<file path="config.mk">
export PLATFORM = asap7
export DESIGN_NAME = upsample_param
export DESIGN_NICKNAME = d
export VERILOG_FILES = /design/src/rtl/upsample_param.sv
export SDC_FILE = /design/constraint.sdc
export NUM_CORES = 1
export LEC_CHECK = 0
export ABC_CLOCK_PERIOD_IN_PS = 680
export BUFFER_PORTS_ARGS = -buffer_cell BUFx4_ASAP7_75t_R
export CORE_ASPECT_RATIO = 1.25
export CORE_UTILIZATION = 45
export CORNER = TC
export CTS_BUF_LIST = BUFx4_ASAP7_75t_R BUFx8_ASAP7_75t_R
export CTS_CLUSTER_DIAMETER = 8
export DETAILED_ROUTE_END_ITERATION = 12
export PLACE_DENSITY = 0.68
export SLEW_MARGIN = 20
export SYNTH_ARGS = -nofsm -noshare
export SYNTH_HDL_FRONTEND = slang
export SYNTH_SLANG_ARGS = --single-unit
</file>
<file path="constraint.sdc">
# times in ps, capacitances in fF
create_clock -name clk -period 680 [get_ports clk]
set_input_delay 102 -clock clk [delete_from_list [all_inputs] [get_ports clk]]
set_output_delay 102 -clock clk [all_outputs]
set_load 10 [all_outputs]
</file>
<file path="src/rtl/upsample_param.sv">
// Interpolating upsampler: each accepted sample becomes an L-sample burst,
// either zero-stuffed or held, with valid/ready flow control on both sides.
module upsample_param #(
  parameter int WIDTH = 32,
  parameter int LMAX  = 8,
  parameter int LW    = $clog2(LMAX) + 1
) (
  input  logic                    clk,
  input  logic                    rst,
  input  logic [LW-1:0]           l_factor,
  input  logic                    mode,
  input  logic                    in_valid,
  output logic                    in_ready,
  input  logic signed [WIDTH-1:0] in_data,
  output logic                    out_valid,
  input  logic                    out_ready,
  output logic signed [WIDTH-1:0] out_data,
  output logic                    out_first,
  output logic                    out_last
);

  typedef enum logic {S_IDLE, S_BURST} state_t;

  state_t                  r_state;
  logic signed [WIDTH-1:0] r_out_data;
  logic signed [WIDTH-1:0] r_hold;
  logic                    r_first;
  logic                    r_last;
  logic                    r_mode;
  logic [LW-1:0]           r_phase;
  logic [LW-1:0]           r_l;

  logic                    w_accept;
  logic                    w_xfer;
  logic [LW-1:0]           w_l_clamped;
  logic [LW-1:0]           w_phase_nxt;

  function automatic logic [LW-1:0] clamp_factor(input logic [LW-1:0] f);
    if (f == '0)
      return LW'(1);
    if (f > LW'(LMAX))
      return LW'(LMAX);
    return f;
  endfunction

  function automatic logic signed [WIDTH-1:0] fill_sample(input logic       hold_mode,
                                                          input logic signed [WIDTH-1:0] held);
    return hold_mode ? held : '0;
  endfunction

  // A new sample may enter while idle, or as the last phase of the current burst leaves.
  assign out_valid   = (r_state == S_BURST);
  assign in_ready    = !out_valid || (out_ready && r_last);
  assign w_accept    = in_valid && in_ready;
  assign w_xfer      = out_valid && out_ready;
  assign w_l_clamped = clamp_factor(l_factor);
  assign w_phase_nxt = r_phase + LW'(1);

  assign out_data  = r_out_data;
  assign out_first = r_first;
  assign out_last  = r_last;

  always_ff @(posedge clk or negedge rst) begin
    if (!rst) begin
      r_state    <= S_IDLE;
      r_out_data <= '0;
      r_first    <= 1'b0;
      r_last     <= 1'b0;
      r_phase    <= '0;
      r_l        <= LW'(1);
      r_mode     <= 1'b0;
    end else if (w_accept) begin
      r_state    <= S_BURST;
      r_out_data <= in_data;
      r_first    <= 1'b1;
      r_last     <= (w_l_clamped == LW'(1));
      r_phase    <= '0;
      r_l        <= w_l_clamped;
      r_mode     <= mode;
    end else if (w_xfer) begin
      if (r_last) begin
        // Burst drained with nothing waiting: out_data keeps its last value.
        r_state <= S_IDLE;
        r_first <= 1'b0;
        r_last  <= 1'b0;
      end else begin
        r_phase    <= w_phase_nxt;
        r_out_data <= fill_sample(r_mode, r_hold);
        r_first    <= 1'b0;
        r_last     <= (w_phase_nxt == r_l - LW'(1));
      end
    end
  end

  // Held sample is pure data; it is only read after the accept that loads it.
  always_ff @(posedge clk) begin
    if (w_accept)
      r_hold <= in_data;
  end

endmodule

</file>
# Yosys cells after proc, flatten, opt, wreduce, memory -nomap -nowiden
# Index checks and enable logic that the tools add are counted.
dict set report word_totals {
  regBits 76
  input_bits 41
  output_inout_bits 36
  elab_cells 46
}
dict set report op_classes {
  addsub 2
  n_lt_le_gt_ge 1
  eq_ne 3
  n_mux 22
  n_reduce_logical 10
}
# operator count
set ops {}
lappend ops {{two-way mux 32 bit} 4}
lappend ops {{two-way mux 4 bit} 7}
lappend ops {{two-way mux 1 bit} 11}
lappend ops {{adder 4 x 1 -> 4 bit, second input constant} 1}
lappend ops {{equality test 4 x 1 -> 1 bit, second input constant} 1}
lappend ops {{equality test 4 bit} 1}
lappend ops {{> comparator 4 bit, second input constant} 1}
lappend ops {{logical NOT 4 bit} 1}
lappend ops {{AND reduction 2 bit} 2}
lappend ops {{nonzero test 2 bit} 2}
lappend ops {{subtractor 4 x 1 -> 4 bit, second input constant} 1}
lappend ops {{logical AND 1 bit} 3}
lappend ops {{!= test 2 x 1 -> 1 bit, second input constant} 1}
lappend ops {{logical NOT 1 bit} 1}
lappend ops {{logical OR 1 bit} 1}

# Depth between registers and ports, before layout
# Gate-level depths: netlist (run 1).
dict set report logic_depth {
  depth_word 7
  depth_mapped 7
  mapped_depth_nobuf 5
}

# Worst setup path before layout (run 1)
# No wires, ideal clock.
dict set report synth_path {
  kind {register to output}
  start {register r_last (netlist: out_last)}
  end {output in_ready}
  arrival_ps 193.5
  required_ps 578.0
  slack_ps 384.5
  stages_incl_launch_ff 5
  path_buffers 2
  path_cell_list {DFFASRHQNx1 INVx4 AO21x1 BUFx6f BUFx2}
}
dict set report synth_via {
  elab_chain_cells 2
}
# element line
set synth_rtl {}
lappend synth_rtl {{start: declaration} 28} ;# logic r_last;
lappend synth_rtl {{start signal: assignment} 76} ;# r_last <= (w_l_clamped == LW'(1));
lappend synth_rtl {{start signal: assignment} 90} ;# r_last <= (w_phase_nxt == r_l - LW'(1));
lappend synth_rtl {{logical AND 1 bit} 53} ;# assign in_ready = !out_valid || (out_ready && r_last);
lappend synth_rtl {{logical OR 1 bit} 53}
lappend synth_rtl {{end: declaration} 13} ;# output logic in_ready,
# No other way between the ends.

# Final worst setup path (run 1)
# Same ends and word-level chain as after synthesis.

==> results of run 1 <==
stage by stage:
stage	power [mW]	cells	hold slack [ps]	util, %
2_1_floorplan	0.5589	392	60.75	-
3_3_place_gp	0.6268	532	63.41	55.27
3_5_place_dp	0.6294	532	63.50	55.27
4_1_cts	0.7161	548	57.57	56.92
5_1_grt	0.7406	550	55.39	57.19
6_report	0.7177	550	57.54	57.19
cell usage after synthesis (all sizes together) (3+ instances only):
cell type,number
INV,74
DFFASRHQN,44
AO21,40
OA21,34
AND3,33
AO221,32
DFFHQN,32
BUF,24
OR3,6
XNOR2,5
AND2,4
OAI21,4
AOI21,3
NAND2,3
cell families (layout without fill, tap and decap cells):
family | count (synthesis) | count (layout) | synth area share, %
flip-flops | 76 | 76 | 51.95
XOR/XNOR | 7 | 7 | 2.242
AND/OR/NAND/NOR | 49 | 49 | 8.736
buffers and inverters | 98 | 170 | 10.77
other | 1 | 44 | 0.08736
AO/OA/AOI/OAI | 118 | 118 | 26.21
worst max-delay path, cell delays in order, from the launching register on:
cell and delay [ps]:
DFFASRHQNx1 78, INVx4 15, AO21x1 72, BUFx3 59, BUFx4 48
where the power goes:
group,leakage [nW],switching [mW],total (mW),internal [mW]
combinational,26.1,0.218,0.370,0.152
clock,2.20,0.0429,0.0894,0.0465
sequential,15.0,0.0252,0.258,0.233
total,43.3,0.286,0.718,0.431
sequential cells by signal, indices dropped and copies added, names as in the netlist:
register / count
r_l: 4
out_data: 32
r_mode: 1
out_valid: 1
out_last: 1
r_phase: 4
r_hold: 32
out_first: 1
final cells by class:
cell class	count	share of cell area [%]
well taps	86	4.020
tie cells	44	3.085
flip-flops and latches	76	41.69
clock buffers	15	2.804
clock inverters	1	0.09348
repair buffers	80	13.18
multi-input cells	174	29.84
inverters	74	5.282
layer usage:
| layer | wire length, um | part of all wire, % |
|---|---|---|
| M7 | 0 | 0 |
| M6 | 0 | 0 |
| M5 | 54 | 5.4 |
| M4 | 91 | 9.1 |
| M3 | 496 | 50 |
| M2 | 357 | 36 |
worst max-delay path by stage:
stage | end | slack [ps] | cells past startpoint
floorplan | in_ready | 384 | 4
global placement | out_data[7] | 257 | 5
detailed placement | out_data[7] | 252 | 5
CTS | in_ready | 236 | 4
global route | in_ready | 224 | 4
finish | in_ready | 237 | 4
==> summary.txt, run 1 <==
Floorplan
  • Core Rows: 43
  • # IOs: just under 80
  • Initial Utilization: about 46%
  • Die W: roughly 11 um
  • Die H: roughly 14 um
  • Core ar.: roughly 110 um^2
  • Die area: 157.7 um^2

Yosys
  • Netlist cell types: 28
  • Yosys reg bits: 76
  • Mapped cell area: 50.07 um^2
  • Top cells by area, synth: DFFASRHQNx1 (33%), DFFHQNx1 (19%), AO221x1 (9.3%)
  • Syn Inst Count: about 350
  • Synth Flop Type: DFFASRHQNx1
  • Syn. warnings: 1
  • Syn Area/Cell: around 0.14 um^2
  • Top cell type's share of synthesized area: roughly a third
  • Asr flop ratio synth: slightly below 60%
  • Area leader, netlist: DFFASRHQNx1
  • Post-synthesis sequential area ratio: 51.95%

STA
  • Fin. max-slew vios: 0
  • Fmax: 2260 MHz
  • Fin. Hold Viols: 0
  • Period Utilization, post-route: 65.08%
  • # setup viols final: 0
  • Clock Skews: about 4 ps
  • Relative slew margins: between 20% and 30%
  • Tmin final: between 400 and 500 ps
  • Total negative slack: 0 ps
  • Worst-margin pin slew: 233.4 ps
  • Final Worst Setup Slack: roughly 240 ps
  • RSZ-0062 raised after global routing: no

Routing
  • WL per Instance: ~1.8 um
  • Initial DRT Pass Iterations: 4
  • Drc violations: 0
  • Antenna viol nets, final: 0
  • Vias per std cell: approximately 6.6
  • DRT iter0 DRCs: roughly 170
  • Via count: 3626
  • Routed Wire Length: 999 um

CTS
  • Root buf cell: BUFx4
  • Worst skew pair latency: 62 ps
  • Post-cts hold buffer count: 0
  • Clock Path Buffers: 2
  • CTS tree: done
  • Setup Buffers After CTS: 0
  • CTS resizes: 0
  • H-tree depth: 3
  • CTS Sinks: between 70 and 80
  • Clk slew on worst S/H paths: between 20 and 25 ps
  • Num CTS Buffers: 9

Pwr
  • Peak supply drop: 4.501 mV
  • Pwr dens: 11500 nW/um^2
  • Leakage: between 40 and 50 nW

Critical path
  • CP endpoint kind: output pin
  • Setup crit start: out_last
  • R2R setup slack: between 200 and 300 ps
  • Startpoint types: register
  • Worst R2R Path Depth: 4
  • Crit-path max FO: 20
  • Worst r2r src: out_valid
  • Critical path arrival: about 340 ps
  • Reg2reg end: r_hold[18]
  • CP required: 578 ps
  • Crit Path Class: register to output pin

Run
  • Max Cap Viol: 0

Placed design
  • IO buf count: 76
  • Post-DP HPWL: approximately 650 um
  • Placer congestion estimate: 0.4954
  • Dpl ws: about 250 ps
  • Cell Area, Placed: approximately 60 um^2

Final layout
  • Most frequent cells in the layout: BUFx4 (88), INVx1 (72), DFFASRHQNx1 (44), TIEHIx1 (44), AO21x1 (40)
  • Footprint of the multi-input gates: about 19 um^2
  • Net count reported at finish: 500
  • Fill cells: between 600 and 700
  • Syn-to-layout area delta: 24.61%
  • Diodes inserted: 0
  • Layout cell share with drive strength beyond 1: 31.03%
  • FF+latch area: about 26 um^2
  • Design Area, Final: slightly above 60 um^2
  • Commonest non-fill, non-tap cell in the layout: BUFx4

GRT
  • First-pass GRT wire length: 1605 um
  • GR Layer Usage M2: 16.40%
  • M4 Track Usage GR: about 2.1%
  • Vias in the first global route: roughly 3400
  • Gr usage total: under 10%
  • Largest net degree at the start of global routing: between 40 and 50
  • GR peak layer: M2
  • Grt total ovfl: 0
  • M3 GRT Util: 15.88%

Hold path
  • Min-delay worst type: input pin to async pin

Outcome
  • Outcome: finished, final reports clean
Note: power is estimated with default switching activity, not from simulation.
==> run 2: changes to the inputs <==
ABC_CLOCK_PERIOD_IN_PS = 460   (was 680)
clock period = 460 ps   (was 680 ps; I/O delays follow)
==> summary.txt, run 2 (same netlist as run 1, synthesis figures left out) <==
CTS
  • Num CTS Buffers: 9 (unchanged)
  • Worst skew pair latency: 63 ps (about the same)
  • CTS tree: done
  • CTS resizes: 0 (unchanged)
  • Root buf cell: BUFx4
  • CTS Sinks: 76 (unchanged)
  • H-tree depth: 3 (unchanged)
  • Clk slew on worst S/H paths: 23 ps (about the same)
  • Clock Path Buffers: 2 (unchanged)
  • Setup Buffers After CTS: 0 (unchanged)
  • Post-cts hold buffer count: 0 (unchanged)

GRT
  • Grt total ovfl: 0 (unchanged)
  • Vias in the first global route: 3471 (+2.9%)
  • Largest net degree at the start of global routing: 45 (unchanged)
  • Gr usage total: 7.847% (+0.0079 points)
  • First-pass GRT wire length: 1610 um (+0.31%)

Floorplan
  • Core Rows: 43 (unchanged)
  • Core ar.: 109.1 um^2 (unchanged)
  • # IOs: 77 (unchanged)
  • Die area: 157.7 um^2 (unchanged)
  • Initial Utilization: 45.90% (unchanged)
  • Die H: 13.79 um (unchanged)
  • Die W: 11.43 um (unchanged)

Critical path
  • Crit-path cells: AO21x1 > BUFx3 > BUFx4
  • Max incr delay on CP: 85 ps (+7 ps)
  • Crit Path Class: register to output pin
  • Startpoint types: register
  • Critical path's slowest cell: DFFASRHQNx1
  • CP endpoint kind: output pin
  • Crit-path max FO: 18 (-10%)
  • Worst R2R Path Depth: 6 (+2)
  • Kind of cell adding the most delay to the critical path: buffers and inverters
  • Critical path arrival: 279 ps (-62 ps)
  • WP buf/inv: 2 (-1)
  • CP required: 391 ps (-187 ps)
  • Cell depth of the worst setup path: 3 (-1)

Placed design
  • Placer congestion estimate: 0.4989 (+0.71%)
  • Post-DP HPWL: 676.2 um (+4.2%)
  • IO buf count: 76 (unchanged)
  • Cell Area, Placed: 60.61 um^2 (+0.53%)

Final layout
  • Most frequent cells in the layout: BUFx4 (86), INVx1 (72), DFFASRHQNx1 (44), TIEHIx1 (44), AO21x1 (40)
  • Fill cells: 617 (-1.1%)
  • Layout cell share with drive strength beyond 1: 31.18% (+0.15 points)
  • FF+latch area: 26.01 um^2 (unchanged)
  • Footprint of the multi-input gates: 18.62 um^2 (unchanged)
  • Design Area, Final: 62.26 um^2 (-0.21%)
  • Commonest non-fill, non-tap cell in the layout: BUFx4
  • Final core utilization: 57.07% (-0.12 points)
  • Net count reported at finish: 501 (+0.20%)
  • Diodes inserted: 0 (unchanged)
  • Syn-to-layout area delta: 24.34%

Routing
  • Antenna viol nets, final: 0 (unchanged)
  • DRT iter0 DRCs: 99 (-41%)
  • Routed Wire Length: 989 um (-1.0%)
  • Drc violations: 0 (unchanged)
  • Initial DRT Pass Iterations: 4 (unchanged)
  • WL per Instance: 1.795 um (-1.2%)
  • Via count: 3613 (-0.36%)
  • Vias per std cell: 6.557 (-0.54%)

Pwr
  • Pwr dens: 16830 nW/um^2 (+46%)
  • Peak supply drop: 6.949 mV (+54%)
  • Leakage: 43.00 nW (-0.60%)

Outcome
  • Outcome: finished, final reports clean

STA
  • Hold WS: 21.95 ps (-35.59 ps)
  • Clock Skews: 3.490 ps (-0.4942 ps)
  • Fin. Hold Viols: 0 (unchanged)
  • Fmax: 2877 MHz
  • Total negative slack: 0 ps (unchanged)
  • Relative slew margins: 51.96% (+25 points)
  • Period Utilization, post-route: ~76%
  • # setup viols final: 0 (unchanged)
  • Worst-margin pin slew: 153.7 ps (-79.71 ps)
  • Tmin final: 347.6 ps
  • RSZ-0062 raised after global routing: no
  • Fin. max-slew vios: 0 (unchanged)

Run
  • Max Cap Viol: 0 (unchanged)

Hold path
  • Min-delay worst type: input pin to async pin
-- run 2: changes by cell type in the layout (fill, tap and decap cells not counted), sizes merged --
cell  previous run  this run
BUF             95        93
INV             75        78
-- run 2: area by class of cell --
cell class,count,share of cell area [%]
Clock buffer,12,2.201
Clock inverter,4,0.4450
Inverter,74,5.293
Multi-Input combinational cell,174,29.91
Sequential cell,76,41.78
Tap cell,86,4.028
Tie cell,44,3.091
Timing Repair Buffer,81,13.26
-- run 2: path summary, 6_finish.rpt --
kind,startpoint,endpoint,slack [ps]
worst min register to register,r_l[2],r_l[2],63
worst max-delay path,out_valid,in_ready,112
min in group clk,mode,r_mode,34
max in group asynchronous,rst,r_l[0],383
worst min-delay path,rst,out_data[20],22
worst max register to register,out_valid,out_data[2],142
-- run 2: per-stage QoR --
step	std cells	power, mW	setup slack (ps)
after CTS	551	1.054	111.5
after global routing	551	1.082	102.6
after global placement	535	0.9308	131.1
final	551	1.048	112.4
after floorplan	392	0.8261	180.9
after detailed placement	535	0.9343	128.8
-- run 2: worst reg2reg max path, delay by kind of cell (launching register included) --
kind                   cells  stage delay, ps
AOI/OAI and AO/OA          3             117
buffers and inverters      2              72
DFF                        1              83
and+or+nand+nor            1              31
-- run 2: per-layer routing --
metal,routed length (um),global-route usage [%]
M7,0,0
M6,0,0
M5,49,3.529
M4,84,2.151
M3,500,16.13
M2,354,16.65
-- run 2: power by group --
| part | internal (mW) | total, mW | switching, mW |
|---|---|---|---|
| Combinational | 0.222 | 0.544 | 0.322 |
| Clock | 0.0564 | 0.122 | 0.0661 |
| Sequential | 0.344 | 0.382 | 0.0374 |
| Total | 0.623 | 1.05 | 0.425 |
==> run 3: changes to the inputs <==
ABC_AREA = 1   (was not set)
ABC_CLOCK_PERIOD_IN_PS = 310   (was 460)
PLACE_DENSITY = 0.71   (was 0.68)
clock period = 310 ps   (was 460 ps; I/O delays follow)
==> summary.txt, run 3 <==
Pwr
  • Power share of the sequential group: 36.3% (about the same)
  • Psw: 0.7207 mW (+69%)
  • Combinational power share: 52.9% (+1.0 points)
  • Internal: 0.9211 mW (+48%)
  • Pwr dens: 25470 nW/um^2 (+51%)
  • Peak supply drop: 9.171 mV (+32%)
  • Power share of the clock group: 10.9% (-0.8 points)
  • Leakage: 49.01 nW (+14%)
  • Net Sw Frac: 43.89% (+3.3 points)

Placed design
  • Post-DP HPWL: 648.8 um (-4.1%)
  • Dpl ws: 35.02 ps (-93.78 ps)
  • IO buf count: 76 (unchanged)
  • Placer congestion estimate: 0.5074 (+1.7%)

Yosys
  • Syn. warnings: 1 (unchanged)
  • Post-synthesis sequential area ratio: 50.62% (-1.3 points)
  • Yosys reg bits: 76 (unchanged)
  • Top cells by area, synth: DFFASRHQNx1 (32%), DFFHQNx1 (18%), AO21x1 (12%)
  • Post-synthesis compound-gate area fraction: 22.11% (-4.1 points)
  • Syn Inst Count: 369 (+5.7%)
  • Top cells by count, synth: AO21x1 (72), INVx1 (66), DFFASRHQNx1 (44)
  • Top cell type's share of synthesized area: 32.46% (-0.85 points)
  • Largest family of logic cells by synthesized area: compound AO/OA/AOI/OAI gates
  • Simple-gate area share of the yosys netlist: 15.86% (+7.1 points)
  • Synth Flop Type: DFFASRHQNx1
  • Netlist cell types: 25 (-11%)
  • Synthesized-area fraction occupied by adder cells: 0% (unchanged)
  • Area leader, netlist: DFFASRHQNx1
  • Count leader, synth: AO21x1
  • Mapped cell area: 51.38 um^2 (+2.6%)
  • Asr flop ratio synth: 57.89% (unchanged)
  • Syn Area/Cell: 0.1392 um^2 (-2.9%)
  • Xor/xnor cell area share of the yosys netlist: 1.873% (-0.37 points)

Final layout
  • Net count reported at finish: 531 (+6.0%)
  • Commonest non-fill, non-tap cell in the layout: BUFx4
  • Most frequent cells in the layout: BUFx4 (90), AO21x1 (72), INVx1 (66)
  • Layout cell share with drive strength beyond 1: 25.45% (-5.7 points)
  • Syn-to-layout area delta: 25.45%
  • Diodes inserted: 0 (unchanged)

Run
  • Max Cap Viol: 0 (unchanged)

CTS
  • CTS Sinks: 76 (unchanged)
  • Worst skew pair latency: 62 ps (about the same)
  • H-tree depth: 3 (unchanged)
  • Root buf cell: BUFx4
  • Clock Path Buffers: 2 (unchanged)
  • CTS tree: done
  • Num CTS Buffers: 9 (unchanged)
  • Clk slew on worst S/H paths: 21 ps (-2 ps)

GRT
  • First-pass GRT wire length: 1546 um (-4.0%)
  • Vias in the first global route: 3364 (-3.1%)
  • Gr usage total: 7.323% (-0.52 points)
  • Grt total ovfl: 0 (unchanged)
  • Largest net degree at the start of global routing: 45 (unchanged)

Critical path
  • Critical path's slowest cell: DFFASRHQNx1
  • Kind of cell adding the most delay to the critical path: buffers and inverters
  • Max incr delay on CP: 74 ps (-11 ps)
  • WP buf/inv: 2 (unchanged)
  • Crit-path max FO: 18 (unchanged)
  • Crit-path cells: OAI21x1 > BUFx4f > BUFx4
  • Critical path arrival: 253 ps (-26 ps)
  • CP required: 264 ps (-128 ps)
  • CP endpoint kind: output pin
  • Startpoint types: register
  • Crit Path Class: register to output pin

Floorplan
  • # IOs: 77 (unchanged)
  • Core Rows: 43 (unchanged)
  • Die area: 161.2 um^2 (+2.2%)
  • Core ar.: 110.3 um^2 (+1.1%)
  • Initial Utilization: 46.56% (+0.67 points)
  • Die W: 11.56 um (+1.1%)
  • Die H: 13.95 um (+1.1%)

Routing
  • Routed Wire Length: 908 um (-8.2%)
  • Antenna viol nets, final: 0 (unchanged)
  • Vias per std cell: 5.909 (-9.9%)
  • Initial DRT Pass Iterations: 4 (unchanged)
  • Drc violations: 0 (unchanged)
  • WL per Instance: 1.563 um (-13%)
  • Via count: 3433 (-5.0%)
  • DRT iter0 DRCs: 109 (+10%)

STA
  • Relative slew margins: 63.46% (+11 points)
  • Fin. max-slew vios: 0 (unchanged)
  • Fin. Hold Viols: 0 (unchanged)
  • RSZ-0062 raised after global routing: no
  • Clock Skews: 3.132 ps (-0.3575 ps)
  • Total negative slack: 0 ps (unchanged)
  • Tmin final: 299.6 ps
  • Worst-margin pin slew: 116.9 ps (-36.80 ps)
  • Final Worst Setup Slack: 10.44 ps (-102.0 ps)
  • Period Utilization, post-route: between 90% and 100%
  • Fmax: ~3300 MHz
  • # setup viols final: 0 (unchanged)
  • Hold WS: 11.36 ps (-10.59 ps)

Outcome
  • Outcome: finished, final reports clean

Hold path
  • Min-delay worst type: input pin to register
[run 3: changes by cell type in the layout (fill, tap and decap cells not counted), sizes merged, moves of 15 or more]
| cell | previous run | this run |
|---|---|---|
| NAND2 | 3 | 21 |
| OA21 | 34 | 2 |
| AND3 | 33 | 17 |
| NOR2 | 1 | 39 |
| AO221 | 32 | 0 |
| AOI21 | 3 | 18 |
| AO21 | 40 | 72 |
[run 3: final cells by class]
cell class / count / area [um^2]
well taps: 86 / 2.508
inverters: 68 / 3.033
repair buffers: 86 / 8.879
tie cells: 44 / 1.925
clock inverters: 2 / 0.1458
clock buffers: 14 / 1.429
flip-flops and latches: 76 / 26.01
multi-input cells: 205 / 20.53
fillers: 614 / 45.88
[run 3: worst paths after layout]
path	from	end	slack (ps)	cells past startpoint
max reg2reg	out_last	out_data[15]	40	7
min in group asynchronous	rst	out_data[9]	14	2
min reg2reg	r_hold[10]	r_hold[10]	49	1
min	mode	r_mode	11	2
max in group asynchronous	rst	r_l[0]	231	2
max	out_last	in_ready	10	3
[run 3: power groups by stage]
stage | sequential (mW) | combinational, mW | clock [mW]
4_1_cts | 0.596 | 0.874 | 0.181
2_1_floorplan | 0.593 | 0.705 | 0
3_3_place_gp | 0.605 | 0.864 | 0
5_1_grt | 0.604 | 0.906 | 0.190
6_report | 0.595 | 0.868 | 0.178
3_5_place_dp | 0.607 | 0.871 | 0
[run 3: logic make-up (layout without fill, tap and decap cells)]
| kind of cell | count (synthesis) | count (layout) |
|---|---|---|
| xor+xnor | 6 | 6 |
| buf+inv | 87 | 170 |
| simple gates | 84 | 84 |
| other cells | 1 | 44 |
| flops | 76 | 76 |
| compound gates | 115 | 115 |
[run 3: worst reg2reg max path, delay by kind of cell (launching register included)]
family                 cells  stage delay (ps)
AO/OA/AOI/OAI              3               66
buffers and inverters      2               78
flip-flops                 1               74
AND/OR/NAND/NOR            2               35
[run 3: layer usage]
layer	up-vias	track usage [%]	wire length, um
M7	-	0	0
M2	1828	16.31	354
M3	207	13.98	420
M1	1363	-	-
M4	35	3.329	97
M6	0	0	0
M5	0	2.469	36
[run 3: timing repair]
action / CTS / global route
hold endpoints to repair: 0 / 1
hold buffers: 0 / 1
endpoints found under the setup margin: 1 / 1
setup buffers: 1 / 0
gates resized for setup: 0 / 1
pin swaps: 0 / 0
[run 3: metrics by stage]
step | area (um^2) | power (mW) | instances | utilization (%)
global route | 64.46 | 1.700 | 581 | 58.42
floorplan | 53.33 | 1.298 | 412 | -
detailed placement | 62.69 | 1.478 | 563 | 56.82
global placement | 62.69 | 1.469 | 563 | 56.82
finish | 64.46 | 1.642 | 581 | 58.42
CTS | 64.36 | 1.652 | 580 | 58.32
